`config.mk`:
```
export PLATFORM = ihp-sg13g2
export DESIGN_NAME = wash_cycle_sequencer
export DESIGN_NICKNAME = d
export VERILOG_FILES = /design/src/rtl/wash_pkg.sv /design/src/rtl/unit_timer.sv /design/src/rtl/wash_cycle_sequencer.sv
export SDC_FILE = /design/constraint.sdc
export NUM_CORES = 1
export LEC_CHECK = 0
export BUFFER_PORTS_ARGS = -buffer_cell sg13g2_buf_2
export CAP_MARGIN = 20
export CORE_MARGIN = 20
export CORE_UTILIZATION = 51
export DETAILED_ROUTE_END_ITERATION = 10
export GPL_TIMING_DRIVEN = 0
export PLACE_DENSITY = 0.77
export SYNTH_ARGS = -nofsm -noshare
export SYNTH_HDL_FRONTEND = slang
export SYNTH_SLANG_ARGS = --single-unit
```
`constraint.sdc`:
```
create_clock -name clk_i -period 1.2 [get_ports clk_i]
set_input_delay 0.12 -clock clk_i [delete_from_list [all_inputs] [get_ports clk_i]]
set_output_delay 0.12 -clock clk_i [all_outputs]
set_load 0.01 [all_outputs]
```
`src/rtl/wash_pkg.sv`:
```
// Shared types and helpers for the wash cycle sequencer.
// Holds the FSM state enum, the phase codes seen on the phase output, the default
// cloth limit, and helpers that pick the next non-empty phase and its duration.
package wash_pkg;

  typedef enum logic [2:0] {StIdle, StWash, StRinse, StSpin, StDone} state_e;

  typedef enum logic [1:0] {
    PhaseIdle  = 2'd0,
    PhaseWash  = 2'd1,
    PhaseRinse = 2'd2,
    PhaseSpin  = 2'd3
  } phase_e;

  localparam logic [4:0] MaxClothDefault = 5'd20;

  // First phase after cur whose time is nonzero; DONE when none remains.
  function automatic state_e next_phase(input state_e cur, input logic [4:0] w,
                                        input logic [4:0] r, input logic [4:0] s);
    state_e nxt;
    nxt = StDone;
    if (cur == StIdle && w != 5'd0) begin
      nxt = StWash;
    end else if ((cur == StIdle || cur == StWash) && r != 5'd0) begin
      nxt = StRinse;
    end else if ((cur == StIdle || cur == StWash || cur == StRinse) && s != 5'd0) begin
      nxt = StSpin;
    end
    return nxt;
  endfunction

  function automatic logic [4:0] phase_time(input state_e st, input logic [4:0] w,
                                            input logic [4:0] r, input logic [4:0] s);
    logic [4:0] t;
    case (st)
      StWash:  t = w;
      StRinse: t = r;
      StSpin:  t = s;
      default: t = 5'd0;
    endcase
    return t;
  endfunction

  function automatic phase_e phase_code(input state_e st);
    phase_e p;
    case (st)
      StWash:  p = PhaseWash;
      StRinse: p = PhaseRinse;
      StSpin:  p = PhaseSpin;
      default: p = PhaseIdle;
    endcase
    return p;
  endfunction

endpackage

```
`src/rtl/unit_timer.sv`:
```
// Prescaler plus time-unit down-counter for one wash phase.
// Ports: clk_i/rst_i (sync, active-high); load_i/load_val_i restart the count with
// prescaler cleared; en_i advances one cycle; remaining_o is the registered unit count;
// tc_o pulses on the enabled cycle that takes remaining from 1 to 0.
module unit_timer #(
  parameter int unsigned TICKS_PER_UNIT = 4
) (
  input  logic       clk_i,
  input  logic       rst_i,
  input  logic       load_i,
  input  logic [4:0] load_val_i,
  input  logic       en_i,
  output logic [4:0] remaining_o,
  output logic       tc_o
);

  localparam logic [7:0] PreMax = 8'(TICKS_PER_UNIT - 1);

  logic [7:0] pre_q;
  logic [4:0] rem_q;
  logic       wrap;

  assign wrap        = (pre_q == PreMax);
  // Independent of load_i so the FSM can use it to decide whether to load.
  assign tc_o        = en_i && wrap && (rem_q == 5'd1);
  assign remaining_o = rem_q;

  always_ff @(posedge clk_i) begin
    if (rst_i) begin
      pre_q <= 8'd0;
      rem_q <= 5'd0;
    end else if (load_i) begin
      pre_q <= 8'd0;
      rem_q <= load_val_i;
    end else if (en_i) begin
      if (wrap) begin
        pre_q <= 8'd0;
        rem_q <= rem_q - 5'd1;
      end else begin
        pre_q <= pre_q + 8'd1;
      end
    end
  end

endmodule

```
`src/rtl/wash_cycle_sequencer.sv`:
```
// Washing-machine cycle sequencer: IDLE -> WASH -> RINSE -> SPIN -> DONE, skipping
// phases with zero time. Inputs: start_i/abort_i pulses, pause_i level, phase times,
// cloth load. Outputs (all registered): busy_o, phase_o, remaining_o, done_o pulse,
// sticky error_o for rejected starts, and the three actuator enables.
module wash_cycle_sequencer
  import wash_pkg::*;
#(
  parameter int unsigned TICKS_PER_UNIT = 4,
  parameter logic [4:0]  MAX_CLOTH      = MaxClothDefault
) (
  input  logic       clk_i,
  input  logic       rst_i,
  input  logic       start_i,
  input  logic       pause_i,
  input  logic       abort_i,
  input  logic [4:0] wash_time_i,
  input  logic [4:0] rinse_time_i,
  input  logic [4:0] spin_time_i,
  input  logic [4:0] cloth_i,
  output logic       busy_o,
  output logic [1:0] phase_o,
  output logic [4:0] remaining_o,
  output logic       done_o,
  output logic       error_o,
  output logic       valve_on_o,
  output logic       drum_on_o,
  output logic       spin_motor_o
);

  state_e     state_q, state_d;
  logic [4:0] wash_time_q, wash_time_d;
  logic [4:0] rinse_time_q, rinse_time_d;
  logic [4:0] spin_time_q, spin_time_d;
  logic       error_q, error_d;
  logic       busy_q, busy_d;
  logic [1:0] phase_q, phase_d;
  logic       done_q, done_d;
  logic       valve_q, valve_d;
  logic       drum_q, drum_d;
  logic       spin_motor_q, spin_motor_d;

  logic       tmr_load, tmr_en, tmr_tc;
  logic [4:0] tmr_load_val;
  logic       active_q, freeze;

  assign active_q = (state_q == StWash) || (state_q == StRinse) || (state_q == StSpin);
  assign freeze   = pause_i && active_q;

  unit_timer #(
    .TICKS_PER_UNIT(TICKS_PER_UNIT)
  ) u_timer (
    .clk_i      (clk_i),
    .rst_i      (rst_i),
    .load_i     (tmr_load),
    .load_val_i (tmr_load_val),
    .en_i       (tmr_en),
    .remaining_o(remaining_o),
    .tc_o       (tmr_tc)
  );

  always_comb begin
    state_d      = state_q;
    wash_time_d  = wash_time_q;
    rinse_time_d = rinse_time_q;
    spin_time_d  = spin_time_q;
    error_d      = error_q;
    tmr_load     = 1'b0;
    tmr_load_val = 5'd0;
    tmr_en       = 1'b0;

    unique case (state_q)
      StIdle: begin
        // Abort alongside start cancels the request and leaves error untouched.
        if (start_i && !abort_i) begin
          if (cloth_i == 5'd0 || cloth_i > MAX_CLOTH) begin
            error_d = 1'b1;
          end else begin
            wash_time_d  = wash_time_i;
            rinse_time_d = rinse_time_i;
            spin_time_d  = spin_time_i;
            error_d      = 1'b0;
            state_d      = next_phase(StIdle, wash_time_i, rinse_time_i, spin_time_i);
            tmr_load     = 1'b1;
            tmr_load_val = phase_time(state_d, wash_time_i, rinse_time_i, spin_time_i);
          end
        end
      end
      StWash, StRinse, StSpin: begin
        if (abort_i) begin
          state_d  = StIdle;
          tmr_load = 1'b1;
        end else if (!pause_i) begin
          tmr_en = 1'b1;
          if (tmr_tc) begin
            state_d      = next_phase(state_q, wash_time_q, rinse_time_q, spin_time_q);
            tmr_load     = 1'b1;
            tmr_load_val = phase_time(state_d, wash_time_q, rinse_time_q, spin_time_q);
          end
        end
      end
      StDone:  state_d = StIdle;
      default: state_d = StIdle;
    endcase

    // Outputs are computed from the next state so they can be registered.
    busy_d       = (state_d == StWash) || (state_d == StRinse) || (state_d == StSpin);
    phase_d      = phase_code(state_d);
    done_d       = (state_d == StDone);
    valve_d      = ((state_d == StWash) || (state_d == StRinse)) && !freeze;
    drum_d       = valve_d;
    spin_motor_d = (state_d == StSpin) && !freeze;
  end

  always_ff @(posedge clk_i) begin
    if (rst_i) begin
      state_q      <= StIdle;
      wash_time_q  <= 5'd0;
      rinse_time_q <= 5'd0;
      spin_time_q  <= 5'd0;
      error_q      <= 1'b0;
      busy_q       <= 1'b0;
      phase_q      <= 2'd0;
      done_q       <= 1'b0;
      valve_q      <= 1'b0;
      drum_q       <= 1'b0;
      spin_motor_q <= 1'b0;
    end else begin
      state_q      <= state_d;
      wash_time_q  <= wash_time_d;
      rinse_time_q <= rinse_time_d;
      spin_time_q  <= spin_time_d;
      error_q      <= error_d;
      busy_q       <= busy_d;
      phase_q      <= phase_d;
      done_q       <= done_d;
      valve_q      <= valve_d;
      drum_q       <= drum_d;
      spin_motor_q <= spin_motor_d;
    end
  end

  assign busy_o       = busy_q;
  assign phase_o      = phase_q;
  assign done_o       = done_q;
  assign error_o      = error_q;
  assign valve_on_o   = valve_q;
  assign drum_on_o    = drum_q;
  assign spin_motor_o = spin_motor_q;

endmodule

```
==> results_dict.tcl, run 1 <==
set metrics [dict create \
    run_status "complete, but fails checks" \
    violations "negative setup slack" \
    grt_pass1_wl_um 14500 \
    area_delta_synth_final_pct 45.0 \
    syn_avg_cell_area_um2 15.0 \
    synth_area_leaders "dfrbpq_1 46%, nand2_1 9.0%, a21oi_1 6.4%, o21ai_1 3.9%, nor2_1 3.5%" \
    required_ns 1.29 \
    wl_metal2_um 5090 \
    drive_gt1_share_pct 35.8 \
    ir_drop_mv 5.43 \
    synth_top_cell_area_share_pct 45.6 \
    wl_per_cell_um 25.1 \
    cts_made_buffers 9 \
    max_slew_margin_pct 87.1 \
    synth.most_common_cell "nand2_1" \
    place.port_buffers 37 \
    synthTopCellsByCount "49 x nand2_1, 37 x dfrbpq_1, 28 x a21oi_1" \
    clk_transition_reported_paths_ns 0.05 \
    dr.pass1.iters 4 \
    cts-root-buf "buf_4" \
    start_kind "flop" \
    finalSetupViolations 37 \
    drv_fanout 0 \
    final.period_utilization_pct 115 \
    ys_types 36 \
    worstPathMaxFanout 8 \
    synth_flop_cell "dfrbpq_1" \
    fin_nets 431 \
    num_vias 2445 \
    hold_ws_ns 0.0775 \
    die-area_um2 16400 \
    cp.arrival_ns 1.48 \
    hp-class "in -> reg" \
    die_height_um 128 \
    wl_metal3_um 4290 \
    fin_skew_ns 0.0118 \
    worstSetupEndpointType "flop" \
    power_density_nw_per_um2 487 \
    drc_errors 0 \
    taps 0 \
    synth.cell_area_um2 3970 \
    cts_tree "done" \
    hold_viol 0 \
    antenna_found_initial 0 \
    grt_start_max_net_pins 9 \
    clkLatencyLatePin_ns 0.23 \
    crit_type "reg -> reg" \
    start_util_pct 54.4 \
    fin_util_pct 78.8 \
    io_pins 38 \
    seq_area_frac_synth_pct 45.6 \
    fp.dieW_um 128 \
    drtAntennaViolNets 0 \
    grt_use_total_pct 8.15 \
    synth-seq-cells 37 \
    totalWireLength_um 10300 \
    hpwl_um 6550 \
    cts.sinks 37 \
    dr.first_iter.drc_count 168 \
    r2r_setup_slack_ns -0.18 \
    h-tree-depth 3 \
    period_needed_ns 1.38 \
    clockBufferDepth 2 \
    n_antenna_cell 0 \
    synth.yosys.warnings 1 \
    fmax_mhz 723 \
    rsz0062_at_grt "yes" \
    place.gp.congestion 0.553 \
    report.final.slew_viol_count 0 \
    leakagePower_nw 141 \
    placeableCoreArea_um2 7300 \
    rows 22 \
    detail_route.vias_per_cell 5.95 \
    route.metal4.wl_um 882 \
    layout_setup_ws_ns -0.183 \
    grt_pass1_vias 2288 \
    synth_cells 265 \
    yosys.area.top_type "dfrbpq_1" \
    drv_cap 0 \
    worst_pin_slew_ns 0.325 \
    gr-total-overflow 0 \
]
==> final timing paths <==
kind,depth (start not counted),startpoint,end
setup reg to reg,12,state_q[1],rinse_time_q[4]
hold / removal,3,spin_time_i[0],spin_time_q[0]
setup / recovery,12,state_q[1],rinse_time_q[4]
hold reg to reg,2,rinse_time_q[0],rinse_time_q[0]
==> cells by family (layout without fill, tap and decap cells) <==
logic type,Yosys count,count (layout),synth area share (%)
and+or+nand+nor,129,129,29.4
AOI/OAI and AO/OA,62,62,15.5
DFF,37,37,45.6
buffers and inverters,24,134,4.71
xor gates and xnor gates,11,11,4.02
other,1,37,0.183
muxes,1,1,0.503
==> cells in the final DEF, fill, tap and decap left out, types with 7 or more instances in the layout <==
cell	Yosys	final
buf_1	7	48
buf_2	2	47
tiehi	1	37
nand2_1	49	27
dfrbpq_1	37	27
nand2_2	1	23
o21ai_1	17	17
a21oi_2	0	15
inv_1	13	14
nor2_2	2	13
a21oi_1	28	13
buf_4	0	10
dfrbpq_2	0	10
a22oi_1	9	9
and2_1	9	8
nor2_1	19	8
nand3_1	7	7
nor2b_1	7	7
buf_8	2	7
==> area by class of cell <==
class | instances | area (µm²)
clock inverter | 3 | 16.3
tie | 37 | 269
multi-input combinational | 203 | 2210
buffer | 7 | 129
timing repair buffer | 98 | 1070
inverter | 13 | 74.4
fill | 299 | 1550
clock buffer | 13 | 160
sequential | 37 | 1830
==> critical path: stages (launching register included) <==
cell and delay [ns]:
dfrbpq_2 0.21, buf_16 0.08, nor2_2 0.08, nand3_1 0.11, buf_4 0.11, nor3_2 0.11
buf_1 0.09, buf_2 0.09, buf_8 0.09, buf_16 0.07, buf_16 0.07, nand2_2 0.05
a21oi_2 0.07
==> through the flow <==
step	instances	setup slack, ns	TNS, ns	power [mW]	area, µm²
global placement	338	-0.313	-7.60	2.03	4570
floorplan	301	-0.0869	-0.133	1.93	4240
global route	411	-0.255	-7.23	2.90	5760
CTS	403	-0.106	-1.95	2.73	5390
detailed placement	347	-0.747	-17.09	2.04	4640
finish	411	-0.183	-5.16	2.80	5760
==> sequential cells by signal, summed over array words and instances (netlist names) <==
name,cells
rinse_time_q,5
drum_on_o,1
phase_o,2
spin_time_q,5
spin_motor_o,1
wash_time_q,5
error_o,1
u_timer.pre_q,8
done_o,1
busy_o,1
u_timer.remaining_o,5
state_q,2
==> per-layer routing <==
| metal | vias up | share of wire, % | global-route usage [%] |
|---|---|---|---|
| Metal4 | 2 | 8.6 | 0.204 |
| Metal2 | 1113 | 49 | 21.7 |
| Metal1 | 1202 | - | - |
| Metal5 | - | 0.37 | 0 |
| Metal3 | 128 | 42 | 12.0 |
==> timing repair <==
item / CTS / global route
endpoints found under the setup margin: 37 / 37
hold buffers: 0 / 0
setup buffers: 43 / 11
resized for setup: 58 / 54
pin swaps: 38 / 27
==> where the power goes <==
group,switching [mW],internal [mW]
Sequential,0.0274,1.72
Clock,0.307,0.320
Combinational,0.223,0.205
Total,0.557,2.25
No activity file was read; power rests on OpenSTA's default activity.
==> run 2: changes to the inputs <==
GPL_ROUTABILITY_DRIVEN = 0   (was default)
REMOVE_ABC_BUFFERS = 1   (was default)
==> run 2 against run 1 <==
  * The flow still finishes with violations (negative setup slack)
  * Final cell count is 0.24% higher
  * Register-to-register slack about the same
  * Core utilization is 3.5 points lower
  * Worst setup slack better by 0.011 ns
  * First-iteration DRC count rose by 12%
  * Wire length decreased by 5.7%
  * Highest routed layer is now Metal4
  * Largest cell class unchanged
  * Via count shrank 2.5%
==> results_dict.tcl, run 2 (synthesis gave the netlist of run 1 again) <==
set metrics [dict create \
    max_slew_margin_pct 89.3 \
    area_delta_synth_final_pct 38.5 \
    hold_viol 0 \
    largest_register_ffs 8 \
    start_util_pct 54.4 \
    placeableCoreArea_um2 7300 \
    cts-root-buf "buf_4" \
    n_antenna_cell 0 \
    fmax_mhz 729 \
    crit_buf_inv 5 \
    num_vias 2384 \
    run_status "complete, but fails checks" \
    io_pins 38 \
    h-tree-depth 3 \
    dr.first_iter.drc_count 188 \
    drc_errors 0 \
    fp.dieW_um 128 \
    final_common_cell "buf_1" \
    worst_pin_slew_ns 0.269 \
    grt_pass1_vias 2372 \
    fin_area_um2 5500 \
    crit_type "reg -> reg" \
    detail_route.vias_per_cell 5.79 \
    cts.sinks 37 \
    die_height_um 128 \
    worstSetupEndpointType "flop" \
    gr-total-overflow 0 \
    fin_skew_ns 0.00627 \
    die-area_um2 16400 \
    crit_chain "nor2_2 -> buf_1 -> buf_1 -> buf_1 -> buf_1 -> buf_1 -> nand3_1 -> mux2_2 -> and3_2 -> xor2_1 -> and2_1" \
    cts_tree "done" \
    leakagePower_nw 148 \
    required_ns 1.31 \
    largest_register "u_timer.pre_q" \
    rsz0062_at_grt "yes" \
    ir_drop_mv 7.41 \
    drv_cap 0 \
    violations "negative setup slack" \
    grt_pass1_wl_um 14700 \
    totalWireLength_um 9720 \
    clockBufferDepth 2 \
    finalPower_mw 2.71 \
    period_needed_ns 1.37 \
    postPlaceCellArea_um2 4530 \
    seqCellArea_um2 1830 \
    fin_nets 436 \
    critPathMostFrequentCell "buf_1" \
    cts_hold_buffers 0 \
    rows 22 \
    drv_fanout 0 \
    drive_gt1_share_pct 26.9 \
    report.final.slew_viol_count 0 \
    hp-class "in -> reg" \
    grt_use_total_pct 8.19 \
    wl_per_cell_um 23.6 \
    cp_top_family "simple AND/OR/NAND/NOR gates" \
    antenna_found_initial 0 \
    multiInputGateArea_um2 2080 \
    cts_made_buffers 9 \
    layout_setup_ws_ns -0.172 \
    cp.arrival_ns 1.48 \
    clkLatencyLatePin_ns 0.23 \
    start_kind "flop" \
    grt_start_max_net_pins 9 \
    slowest_stage "dfrbpq_2" \
    dr.pass1.iters 4 \
    worstPathMaxFanout 4 \
    drtAntennaViolNets 0 \
    final.period_utilization_pct 114 \
    layout_common_cells "56 x buf_1, 43 x buf_2, 40 x nand2_1" \
    fill_cells 332 \
    hpwl_um 6400 \
    taps 0 \
    power_density_nw_per_um2 493 \
    clk_transition_reported_paths_ns 0.04 \
    cp_slowest_stage_delay_ns 0.20 \
    place.port_buffers 37 \
    finalSetupViolations 24 \
]
[run 2: changes by cell type in the layout (fill, tap and decap cells not counted), moves of 8 or more]
cell     change
nand2_1     +13
nand2_2     -13
a21oi_1      +8
a21oi_2      -8
buf_1        +8
[run 2: final cells by class]
class	instances	share of cell area [%]
multi-input combinational	203	37.9
sequential	37	33.3
timing repair buffer	110	20.0
tie	37	4.88
clock buffer	9	2.37
inverter	13	1.29
clock inverter	3	0.297
[run 2: worst paths after layout]
check	from	to	slack, ns	cells past startpoint
setup / recovery	done_o	drum_on_o	-0.17	11
hold / removal	rst_i	state_q[0]	0.04	2
setup reg to reg	done_o	drum_on_o	-0.17	11
hold reg to reg	wash_time_q[1]	wash_time_q[1]	0.32	2
[run 2: power by group]
group	internal (mW)	total [mW]	switching, mW
logic	0.182	0.389	0.207
registers	1.72	1.75	0.0254
clock network	0.282	0.571	0.289
[run 2: routing by layer]
layer	track usage [%]	up-vias	wire, µm
Metal1	-	1210	-
Metal2	21.3	1043	4960
Metal3	11.8	131	3840
Metal4	1.02	0	922
Metal5	0	-	0
[run 2: what timing repair did]
action	4_1_cts	5_1_grt
setup endpoints to repair	36	37
gates resized for setup	36	37
setup buffers	61	12
pin swaps	41	29
gates cloned	0	0
[run 2: through the flow]
step                utilization [%]  TNS [ns]  std cells  hold WS, ns  setup WS [ns]
global placement               61.0    -14.78        327        0.292         -0.737
detailed placement             62.0    -11.52        338        0.279         -0.529
floorplan                         -     -2.14        290        0.173         -0.293
global route                   75.3     -4.56        412       0.0292         -0.236
CTS                            72.5     -1.14        407       0.0363         -0.127
finish                         75.3     -2.27        412       0.0443         -0.172
==> run 3: changes to the inputs <==
--- a/config.mk
+++ b/config.mk
@@ -19 +19,2 @@
 export SYNTH_SLANG_ARGS = --single-unit
+export TNS_END_PERCENT = 5
==> constraint.sdc (replaced) <==
create_clock -name clk_i -period 1.2 [get_ports clk_i]
set_input_delay 0.06 -clock clk_i [delete_from_list [all_inputs] [get_ports clk_i]]
set_output_delay 0.06 -clock clk_i [all_outputs]
set_load 0.01 [all_outputs]
==> run 3 against run 2 <==
  * The run still ends with negative setup slack unresolved
  * Die area is the same
  * Critical path depth fell by 3
  * Via count fell by 5.7%
  * Cell area down 7.0%
  * First-iteration DRC count down 37%
  * Sequential share of layout area grew 2.5 points
  * Clock skew grew 0.0010 ns
  * Sequential power is essentially flat
  * Worst setup slack got worse by 0.083 ns
  * Worst hold slack got worse by 0.026 ns
==> results_dict.tcl, run 3 (synthesis gave the netlist of run 1 again) <==
set metrics [dict create \
    run_status "complete, but fails checks" \
    violations "negative setup slack" \
    totalWireLength_um 8970 \
    start_kind "flop" \
    crit_chain "nor4_2 -> nand2_2 -> nor4_2 -> buf_2 -> mux2_2 -> and3_2 -> xor2_1 -> and2_1" \
    start_util_pct 54.4 \
    antenna_found_initial 0 \
    critPathMostFrequentCell "nor4_2" \
    pre_cts_ws_ns -0.529 \
    crit_buf_inv 1 \
    drc_errors 0 \
    taps 0 \
    fin_nets 412 \
    largest_register "u_timer.pre_q" \
    ir_drop_mv 7.46 \
    cts_made_buffers 9 \
    place.port_buffers 37 \
    fin_area_um2 5120 \
    power_density_nw_per_um2 517 \
    h-tree-depth 3 \
    die_height_um 128 \
    hpwl_um 6400 \
    grt_pass1_wl_um 14000 \
    rsz0062_at_grt "yes" \
    hp-class "in -> reg" \
    report.final.slew_viol_count 0 \
    crit_type "reg -> reg" \
    cp.arrival_ns 1.56 \
    die-area_um2 16400 \
    clk_transition_reported_paths_ns 0.04 \
    final_common_cell "nand2_1" \
    required_ns 1.31 \
    max_slew_margin_pct 88.9 \
    worstSetupEndpointType "flop" \
    wl_per_cell_um 23.1 \
    fin_skew_ns 0.00728 \
    io_pins 38 \
    area_delta_synth_final_pct 28.9 \
    rr_startpoint "u_timer.pre_q[4]" \
    slowest_stage "nor4_2" \
    largest_register_ffs 8 \
    layout_common_cells "48 x nand2_1, 41 x buf_2, 37 x tiehi, 37 x buf_1, 27 x a21oi_1" \
    clockBufferDepth 2 \
    hold_viol 0 \
    worst_pin_slew_ns 0.279 \
    grt_use_total_pct 7.83 \
    final.period_utilization_pct 121 \
    rows 22 \
    hp-start "wash_time_i[3]" \
    fin_util_pct 70.1 \
    grt_pass1_vias 2293 \
    worstPathMaxFanout 3 \
    placeableCoreArea_um2 7300 \
    fp.dieW_um 128 \
    gr-total-overflow 0 \
    dr.pass1.iters 4 \
    clkLatencyLatePin_ns 0.23 \
    dr.first_iter.drc_count 118 \
    drv_cap 0 \
    period_needed_ns 1.46 \
    postPlaceCellArea_um2 4530 \
    num_vias 2248 \
    cp-startpoint "u_timer.pre_q[4]" \
    detail_route.vias_per_cell 5.79 \
    drtAntennaViolNets 0 \
    route.metal4.wl_um 769 \
    n_antenna_cell 0 \
    wl_metal3_um 3630 \
    finalSetupViolations 22 \
    cts-root-buf "buf_4" \
    finalPower_mw 2.65 \
    leakagePower_nw 159 \
    drive_gt1_share_pct 21.9 \
    grt_start_max_net_pins 9 \
    cp_slowest_stage_delay_ns 0.22 \
    cp_top_family "simple AND/OR/NAND/NOR gates" \
    layout_setup_ws_ns -0.255 \
    drv_fanout 0 \
    wl_metal2_um 4550 \
    cts_tree "done" \
    fmax_mhz 687 \
    cts.sinks 37 \
]
==> run 3: area by class of cell <==
class,instances,area [µm²]
Timing Repair Buffer,86,804
Inverter,13,70.8
Multi-Input combinational cell,203,2000
Sequential cell,37,1830
Tie cell,37,269
Clock inverter,3,16.3
Fill cell,384,2190
Clock buffer,9,131
==> run 3: path summary, 6_finish.rpt <==
check        cells past startpoint  slack [ns]              to
max                              8       -0.26       drum_on_o
min                              3        0.02  wash_time_q[3]
max reg2reg                      8       -0.26       drum_on_o
min reg2reg                      2        0.32  spin_time_q[0]
==> run 3: power by group <==
part	internal [mW]	switching (mW)
sequential	1.72	0.0247
clock	0.282	0.292
combinational	0.143	0.181
total	2.15	0.498
==> run 3: through the flow <==
stage	std cells	hold WS [ns]	setup TNS [ns]
3_3_place_gp	327	0.248	-14.78
2_1_floorplan	290	0.113	-2.14
4_1_cts	384	0.0118	-1.89
6_report	388	0.0178	-3.59
3_5_place_dp	338	0.219	-11.52
5_1_grt	388	0.00710	-5.50
==> run 3: worst min-delay path, cell delays in order <==
cell and delay [ns]:
buf_2 0.07, nand2_2 0.04, a21oi_2 0.04
==> run 3: repair_timing <==
item | 4_1_cts | 5_1_grt
setup buffers | 35 | 5
hold buffers | 1 | 0
pin swaps | 26 | 7
setup endpoints to repair | 36 | 35
gates resized for setup | 29 | 7
endpoints found under the hold margin | 1 | 0
==> run 3: routing by layer <==
metal,share of wire (%),vias up,GRT usage [%]
Metal5,0.27,-,0
Metal4,8.6,3,0.698
Metal3,40,95,11.4
Metal2,51,988,20.5
Metal1,-,1162,-
